===== src/rtl/dff_pkg.sv =====
// Shared constants and helpers for the dff_pipe elastic register pipeline.
//   DEF_WIDTH / DEF_DEPTH : default data width and stage count
//   cnt_w(depth)          : bit width needed to count 0..depth valid stages
package dff_pkg;

  localparam int DEF_WIDTH = 8;
  localparam int DEF_DEPTH = 3;

  function automatic int cnt_w(input int depth);
    return $clog2(depth + 1);
  endfunction

endpackage


===== src/rtl/dff_pipe_stage.sv =====
// One elastic pipeline stage: a valid bit plus a WIDTH-bit data register.
// The stage is ready when it is empty or when its downstream neighbour is ready,
// so bubbles collapse through the chain without waiting for the output.
//   clk        : clock, rising edge
//   rst        : asynchronous reset, active-high
//   flush      : synchronous clear of valid and data
//   up_valid   : upstream stage (or input) holds valid data
//   up_data    : upstream data
//   down_ready : downstream stage (or consumer) can take this stage's word
//   ready      : this stage loads on the next edge
//   valid      : this stage holds valid data
//   data       : this stage's data
module dff_pipe_stage
  import dff_pkg::*;
#(
  parameter int               WIDTH     = DEF_WIDTH,
  parameter logic [WIDTH-1:0] RESET_VAL = '0
) (
  input  logic             clk,
  input  logic             rst,
  input  logic             flush,
  input  logic             up_valid,
  input  logic [WIDTH-1:0] up_data,
  input  logic             down_ready,
  output logic             ready,
  output logic             valid,
  output logic [WIDTH-1:0] data
);

  assign ready = ~valid | down_ready;

  // NOTE: state registers use non-blocking assignments so every stage samples
  // its neighbour's pre-edge value; blocking here would shoot a word through
  // several stages in one edge.
  always_ff @(posedge clk or posedge rst) begin
    if (rst) begin
      valid <= 1'b0;
      data  <= RESET_VAL;
    end else if (flush) begin
      valid <= 1'b0;
      data  <= RESET_VAL;
    end else if (ready) begin
      valid <= up_valid;
      // Data only moves with a valid word, so bubbles never toggle the bus.
      if (up_valid) begin
        data <= up_data;
      end
    end
  end

endmodule


===== src/rtl/dff_pipe.sv =====
// Parametrised elastic register pipeline: DEPTH stages of WIDTH-bit flops with
// per-stage valid bits, valid/ready handshake, bubble collapsing and a
// synchronous flush. Stage 0 faces the producer, stage DEPTH-1 the consumer.
//   clk        : clock, rising edge
//   rst        : asynchronous reset, active-high
//   flush      : synchronous clear of all stages (no input taken that cycle)
//   in_valid   : upstream data valid
//   in_data    : upstream data
//   in_ready   : pipeline accepts in_data this cycle
//   out_valid  : last stage holds valid data
//   out_data   : last stage data
//   out_ready  : consumer accepts out_data this cycle
//   occupancy  : number of valid stages, 0..DEPTH
module dff_pipe
  import dff_pkg::*;
#(
  parameter int               WIDTH     = DEF_WIDTH,
  parameter int               DEPTH     = DEF_DEPTH,
  parameter logic [WIDTH-1:0] RESET_VAL = '0
) (
  input  logic                      clk,
  input  logic                      rst,
  input  logic                      flush,
  input  logic                      in_valid,
  input  logic [WIDTH-1:0]          in_data,
  output logic                      in_ready,
  output logic                      out_valid,
  output logic [WIDTH-1:0]          out_data,
  input  logic                      out_ready,
  output logic [cnt_w(DEPTH)-1:0]   occupancy
);

  localparam int CW = cnt_w(DEPTH);

  logic          xfer_in;
  logic          xfer_out;
  logic [CW-1:0] occupancy_next;

  // Each stage keeps its own handshake signals; neighbours are reached by
  // constant-index references so the ready chain is a plain combinational path.
  for (genvar k = 0; k < DEPTH; k++) begin : g_stage
    logic             up_valid;
    logic [WIDTH-1:0] up_data;
    logic             down_ready;
    logic             rdy;
    logic             v;
    logic [WIDTH-1:0] d;

    if (k == 0) begin : g_head
      assign up_valid = xfer_in;
      assign up_data  = in_data;
    end else begin : g_body
      assign up_valid = g_stage[k-1].v;
      assign up_data  = g_stage[k-1].d;
    end

    if (k == DEPTH - 1) begin : g_tail
      assign down_ready = out_ready;
    end else begin : g_link
      assign down_ready = g_stage[k+1].rdy;
    end

    dff_pipe_stage #(
      .WIDTH     (WIDTH),
      .RESET_VAL (RESET_VAL)
    ) u_stage (
      .clk        (clk),
      .rst        (rst),
      .flush      (flush),
      .up_valid   (up_valid),
      .up_data    (up_data),
      .down_ready (down_ready),
      .ready      (rdy),
      .valid      (v),
      .data       (d)
    );
  end

  // Flush blocks the input so a word presented during flush is never taken.
  assign in_ready  = g_stage[0].rdy & ~flush;
  assign xfer_in   = in_valid & in_ready;
  assign out_valid = g_stage[DEPTH-1].v;
  assign out_data  = g_stage[DEPTH-1].d;
  assign xfer_out  = out_valid & out_ready;

  // NOTE: every combinational output gets a default first, so no path through
  // the block can leave it unassigned and infer a latch.
  always_comb begin
    occupancy_next = occupancy;
    unique case ({xfer_in, xfer_out})
      2'b10:   occupancy_next = occupancy + CW'(1);
      2'b01:   occupancy_next = occupancy - CW'(1);
      default: occupancy_next = occupancy;
    endcase
  end

  always_ff @(posedge clk or posedge rst) begin
    if (rst) begin
      occupancy <= '0;
    end else if (flush) begin
      occupancy <= '0;
    end else begin
      occupancy <= occupancy_next;
    end
  end

endmodule


===== config.mk =====
export PLATFORM = asap7
export DESIGN_NAME = dff_pipe
export DESIGN_NICKNAME = d
export VERILOG_FILES = /design/src/rtl/dff_pkg.sv /design/src/rtl/dff_pipe_stage.sv /design/src/rtl/dff_pipe.sv
export SDC_FILE = /design/constraint.sdc
export NUM_CORES = 1
export LEC_CHECK = 0
export ABC_AREA = 1
export BUFFER_PORTS_ARGS = -buffer_cell BUFx2_ASAP7_75t_R
export CAP_MARGIN = 0
export CORE_AREA = 2 2 10.3 10.5
export CORNER = WC
export CTS_CLUSTER_DIAMETER = 15
export DETAILED_ROUTE_END_ITERATION = 8
export DIE_AREA = 0 0 12.3 12.5
export SLEW_MARGIN = 30
export SYNTH_ARGS = -nofsm -noshare
export SYNTH_HDL_FRONTEND = slang
export SYNTH_HIERARCHICAL = 1
export SYNTH_MINIMUM_KEEP_SIZE = 0
export SYNTH_SLANG_ARGS = --single-unit

===== constraint.sdc =====
# times in ps, capacitances in fF
create_clock -name clk -period 530 [get_ports clk]
set_input_delay 106 -clock clk [delete_from_list [all_inputs] [get_ports clk]]
set_output_delay 106 -clock clk [all_outputs]
set_load 2 [all_outputs]

==> impl_metrics.toml, run 1 <==
[critical_path]
cp.arrival_ps = 402
worstReg2RegEnd = "g_stage[0].u_stage/data[6]"
crit_type = "reg -> out"
worstPathMaxFanout = 2
crit_required_ps = 424
path_cells = "NOR2x1 -> INVx2 -> NOR2x1 -> INVx2 -> NOR2x1 -> INVx1 -> BUFx3 -> NAND2x2 -> INVx2 -> BUFx6f"
worst_r2r_startpoint = "g_stage[2].u_stage/valid"
worstRegToRegCells = 12
cpPeakStageDelay_ps = 108
r2r_slack_ps = 41
crit_slowest_cell = "DFFASRHQNx1"
end_kind = "primary output"
crit_path_start_kind = "flop"

[grt]
grt_max_degree = 17
grt_pass1_wl_um = 723
grt_pass1_vias = 1576
grt_overflow = 0
grt.total_usage = 0.0358

[route]
vias = 1640
ant_nets = 0
wl_per_cell_um = 1.18
dr.pass1.iters = 2
drt_iter0_drc = 8
route.detailed.drc = 0
routed_via_density = 4.75
wirelength_um = 407

[cts]
numCtsBuffers = 5
clk_latency_ps = 75
root_buffer = "BUFx2"
cts.clk_slew.worst_paths_ps = 44
clock_sinks = 29
cts_tree = "built"
cts_buffer_depth = 2
cts_hold_repair.buffers = 0
h-tree-depth = 2

[yosys]
yosys_warnings = 35
netlist_area_um2 = 29.2
synthCells = 221
ys_seq_area_frac = 0.376
synth-seq-cells = 29
synth_area_per_cell_um2 = 0.132
synth_cell_types = 19

[pwr]
p_switching_uw = 37.2
p_sw_frac = 0.345
p_leak_uw = 0.332
p_clk_frac = 0.379
p_int_uw = 70.4
combPwrFrac = 0.273
powerDensity_mw_per_mm2 = 3100
p_seq_frac = 0.348
ir_worst_vdd_mv = 0.703

[die]
io_pins = 25
die_w_um = 12.3
die_y_um = 12.5
start_util = 0.439
core_um2 = 66.5
dieArea_um2 = 154
rows = 30

[timing]
finalSetupTns_ps = 0
fin_crit_ps = 508
fin_crit_sh = 0.959
clock-skew-final_ps = 6.53
timing.fmax_mhz = 1970
rsz0062_at_grt = "yes"
worst_pin_slew_ps = 130
hold_violations = 0
timing.slew.headroom = 0.594
setup_viol = 0
final_max_slew_viol_count = 0

[status]
status = "finished, final reports clean"

[place]
hpwl_um = 339
dp.cells = 332
gp_congestion = 0.497
place_area_um2 = 33.4
io_buffer_count = 24

[final_layout]
fin_nets = 297
syn_to_final_growth_pct = 19.2
fin_area_um2 = 34.8
fin_util = 0.524
antennaDiodeCount = 0
stdcell_count = 345
drive_gt1_frac = 0.295

[worst_hold_path]
holdCritPathClass = "in -> async"

[run]
drv_cap = 0
[cells in the mapped netlist (all sizes together)]
library cell / instances / area share
AO21: 1 / 0.0030
XNOR2: 1 / 0.0055
AO31: 1 / 0.0080
TIEHI: 4 / 0.0060
NOR2: 4 / 0.012
AOI21: 29 / 0.12
NAND3: 16 / 0.088
OA21: 3 / 0.010
INV: 66 / 0.11
NOR3: 1 / 0.010
NAND2: 53 / 0.19
BUF: 7 / 0.039
OAI21: 6 / 0.024
DFFASRHQN: 29 / 0.38
[critical path: cells and delay by family (launching register included)]
| family | cells | cell delay (ps) |
|---|---|---|
| buffers and inverters | 6 | 127 |
| DFF | 1 | 108 |
| and+or+nand+nor | 4 | 92 |
[cell usage in the layout, fill, tap and decap left out, types with 3 or more instances in the layout]
| cell | n |
|---|---|
| BUFx2 | 39 |
| AOI21x1 | 29 |
| INVx1 | 51 |
| NOR2x1 | 4 |
| TIEHIx1 | 29 |
| OAI21x1 | 6 |
| INVx2 | 11 |
| NAND2x1 | 36 |
| INVx4 | 3 |
| OA21x2 | 3 |
| NAND3x1 | 16 |
| NAND2x2 | 17 |
| DFFASRHQNx1 | 29 |
[per-layer routing]
metal  track usage  routed length, um
M7               0                  0
M6               0                  0
M5          0.0133                 13
M4          0.0203                 41
M3          0.0614                173
M2          0.0814                178
[worst max path at each step]
| stage | from | to | cells after the start |
|---|---|---|---|
| floorplan | g_stage[2].u_stage/valid | g_stage[0].u_stage/data[0] | 13 |
| global placement | out_ready | g_stage[0].u_stage/data[4] | 13 |
| detailed placement | out_ready | g_stage[0].u_stage/data[6] | 13 |
| CTS | g_stage[2].u_stage/valid | in_ready | 10 |
| global route | g_stage[2].u_stage/valid | in_ready | 10 |
| finish | g_stage[2].u_stage/valid | in_ready | 10 |
[metrics by stage]
stage | worst slack (ps) | hold WS, ps | total power (uW)
6_report | 21.9 | 35.6 | 108
5_1_grt | -3.63 | 31.1 | 112
4_1_cts | 2.75 | 34.3 | 109
3_5_place_dp | 3.03 | 93.4 | 68.1
3_3_place_gp | 7.42 | 91.5 | 67.7
2_1_floorplan | 30.8 | 86.8 | 63.2
[flip-flops by register name, indices dropped and copies added (netlist names)]
register / cells
g_stage.u_stage/data: 24
g_stage.u_stage/valid: 3
occupancy: 2
[timing repair]
| action | in CTS | in global routing |
|---|---|---|
| gates resized for setup | 1 | 5 |
| setup endpoints to repair | 1 | 1 |
| setup buffers | 2 | 3 |
| hold endpoints to repair | 0 | 0 |
| pin swaps | 1 | 2 |
[power groups by stage]
stage                     clock network (uW)  registers, uW  logic, uW
final                                   40.9           37.6       29.5
after global routing                    43.1           37.8       31.5
after CTS                               41.6           37.6       29.6
after detailed placement                   0           38.6       29.5
after global placement                     0           38.6       29.1
after floorplan                            0           38.5       24.8
[cell families after synthesis]
family | synth area share
xor gates and xnor gates | 0.00549
DFF | 0.376
and+or+nand+nor | 0.303
other | 0.00599
buffers and inverters | 0.148
AOI/OAI and AO/OA | 0.161
[final cells by class]
type / instances / area [um^2]
Inverter: 66 / 3.24
Tie cell: 29 / 1.27
Clock buffer: 8 / 0.919
Multi-Input combinational cell: 115 / 13.7
Sequential cell: 29 / 11.0
Fill cell: 366 / 31.7
Timing Repair Buffer: 38 / 2.95
Tap cell: 60 / 1.75
(Power assumes the default switching activity.)
==> run 2: changes to the inputs <==
Settings changed: PLACE_DENSITY set to 0.65.
Clock period 530 ps to 639 ps, I/O delays scaled along.
==> run 2 against run 1 <==
Effect of this change: final area shrank 2.2%; register-to-register slack gained 9.6 ps; power shrank 24%; sequential cell count is the same; first-iteration DRC count grew to 7.4 times the previous value; hold slack gained 24 ps; combinational power shrank 18%; via count grew 1.2%; routed wire length shrank 2.5%; cell count shrank 2.0%; sequential power shrank 17%; clock power shrank 36%.
==> impl_metrics.toml, run 2 (same netlist as run 1, synthesis figures left out) <==
[place]
place_area_um2 = 33.2
gp_congestion = 0.507
dp_slack_ps = 25.8
hpwl_um = 335
io_buffer_count = 24

[die]
core_um2 = 66.5
rows = 30
die_w_um = 12.3
start_util = 0.439
die_y_um = 12.5
dieArea_um2 = 154
io_pins = 25

[timing]
timing.fmax_mhz = 1700
finalSetupTns_ps = 0
rsz0062_at_grt = "no"
timing.slew.headroom = 0.497
hold_violations = 0
fin_crit_sh = 0.920
clock-skew-final_ps = 6.94
fin_crit_ps = 588
worst_pin_slew_ps = 161
setup_slack_ps = 50.9
final_max_slew_viol_count = 0
setup_viol = 0

[worst_hold_path]
holdCritPathClass = "in -> async"

[final_layout]
antennaDiodeCount = 0
largest-register = "g_stage.u_stage/data"
fin_area_um2 = 34.1
most-common-layout-cells = "INVx1 (54), NAND2x1 (36), BUFx2 (31)"
reg.largest.list = "g_stage.u_stage/data (24), g_stage.u_stage/valid (3), occupancy (2)"
drive_gt1_frac = 0.266
fillers = 394
fin_util = 0.512
largest_reg_flops = 24
final_common_cell = "INVx1"
syn_to_final_growth_pct = 16.6
fin_nets = 290

[cts]
root_buffer = "BUFx2"
cts_hold_repair.buffers = 0
postCtsSetupRepairBufs = 0
clk_latency_ps = 74
cts.clk_slew.worst_paths_ps = 43
cts_resized = 0
h-tree-depth = 2
cts_tree = "built"
clock_sinks = 29
numCtsBuffers = 5
cts_buffer_depth = 2

[grt]
grt_max_degree = 17
grt_overflow = 0
grt_pass1_wl_um = 733
grt_pass1_vias = 1624
grt.total_usage = 0.0365

[route]
drt-m2-wl_um = 158
routed_via_density = 4.91
drt_iter0_drc = 59
dr_wl_m4_um = 48
wl_per_cell_um = 1.17
route.detailed.drc = 0
dr.pass1.iters = 3
ant_nets = 0
vias = 1659
wirelength_um = 397
routed-wl-m3_um = 174

[status]
status = "finished, final reports clean"

[critical_path]
crit_top_cell = "INVx1"
end_kind = "flop"
path_cells = "NOR2x1 -> INVx1 -> NOR2x1 -> INVx1 -> NOR2x1 -> INVx1 -> INVx1 -> NOR3x2 -> OAI21x1 -> BUFx4f -> BUFx3 -> AOI21x1 -> INVx1 -> NAND2x2"
crit_type = "reg -> reg"
cpPeakStageDelay_ps = 110
crit_path_start_kind = "flop"
crit_slowest_cell = "DFFASRHQNx1"
cp.arrival_ps = 636
crit_required_ps = 687
worstPathMaxFanout = 6

[pwr]
ir_worst_vdd_mv = 0.678
powerDensity_mw_per_mm2 = 2400
finalPower_uw = 81.7
p_leak_uw = 0.317

[run]
drv_cap = 0
[run 2: changes by cell type in the layout (fill, tap and decap cells not counted), moves of 2 or more]
cell,change
BUFx4f,+2
INVx1,+3
BUFx2,-8
INVx2,-3
[run 2: worst paths after layout]
kind | from | to | slack [ps] | depth (start not counted)
worst max-delay path | g_stage[2].u_stage/valid | g_stage[0].u_stage/data[7] | 51 | 14
worst min-delay path | rst | occupancy[1] | 60 | 2
worst max register to register | g_stage[2].u_stage/valid | g_stage[0].u_stage/data[7] | 51 | 14
worst min register to register | occupancy[0] | occupancy[0] | 93 | 1
max in group asynchronous | rst | g_stage[0].u_stage/valid | 521 | 2
min in group clk | in_data[4] | g_stage[0].u_stage/data[4] | 83 | 3
[run 2: routing by layer]
layer  part of all wire  global-route usage
M2                 0.40              0.0806
M3                 0.44              0.0630
M4                 0.12              0.0221
M5                0.038              0.0141
M6                    0                   0
M7                    0                   0
[run 2: metrics by stage]
stage	cells	hold WS [ps]
after floorplan	246	88.1
after global placement	324	93.6
after detailed placement	328	94.7
after CTS	336	57.4
after global routing	338	52.8
final	338	59.5
[run 2: report_power, final]
group / internal [uW] / switching, uW / total [uW]
registers: 29.9 / 1.37 / 31.3
clock network: 12.0 / 14.1 / 26.1
logic: 8.91 / 15.1 / 24.3
[run 2: final cells by class]
cell class	instances	area [um^2]	area share
inverters	66	3.19	0.0937
tie cells	29	1.27	0.0372
repair buffers	31	2.46	0.0723
flip-flops and latches	29	11.0	0.323
well taps	60	1.75	0.0514
multi-input cells	115	13.7	0.402
clock inverters	1	0.0729	0.00214
clock buffers	7	0.612	0.0180
[run 2: critical path: cells and delay by family (launching register included)]
kind,cells,cell delay (ps)
AO/OA/AOI/OAI,2,63
buffers and inverters,7,252
flip-flops,1,110
AND/OR/NAND/NOR,5,136
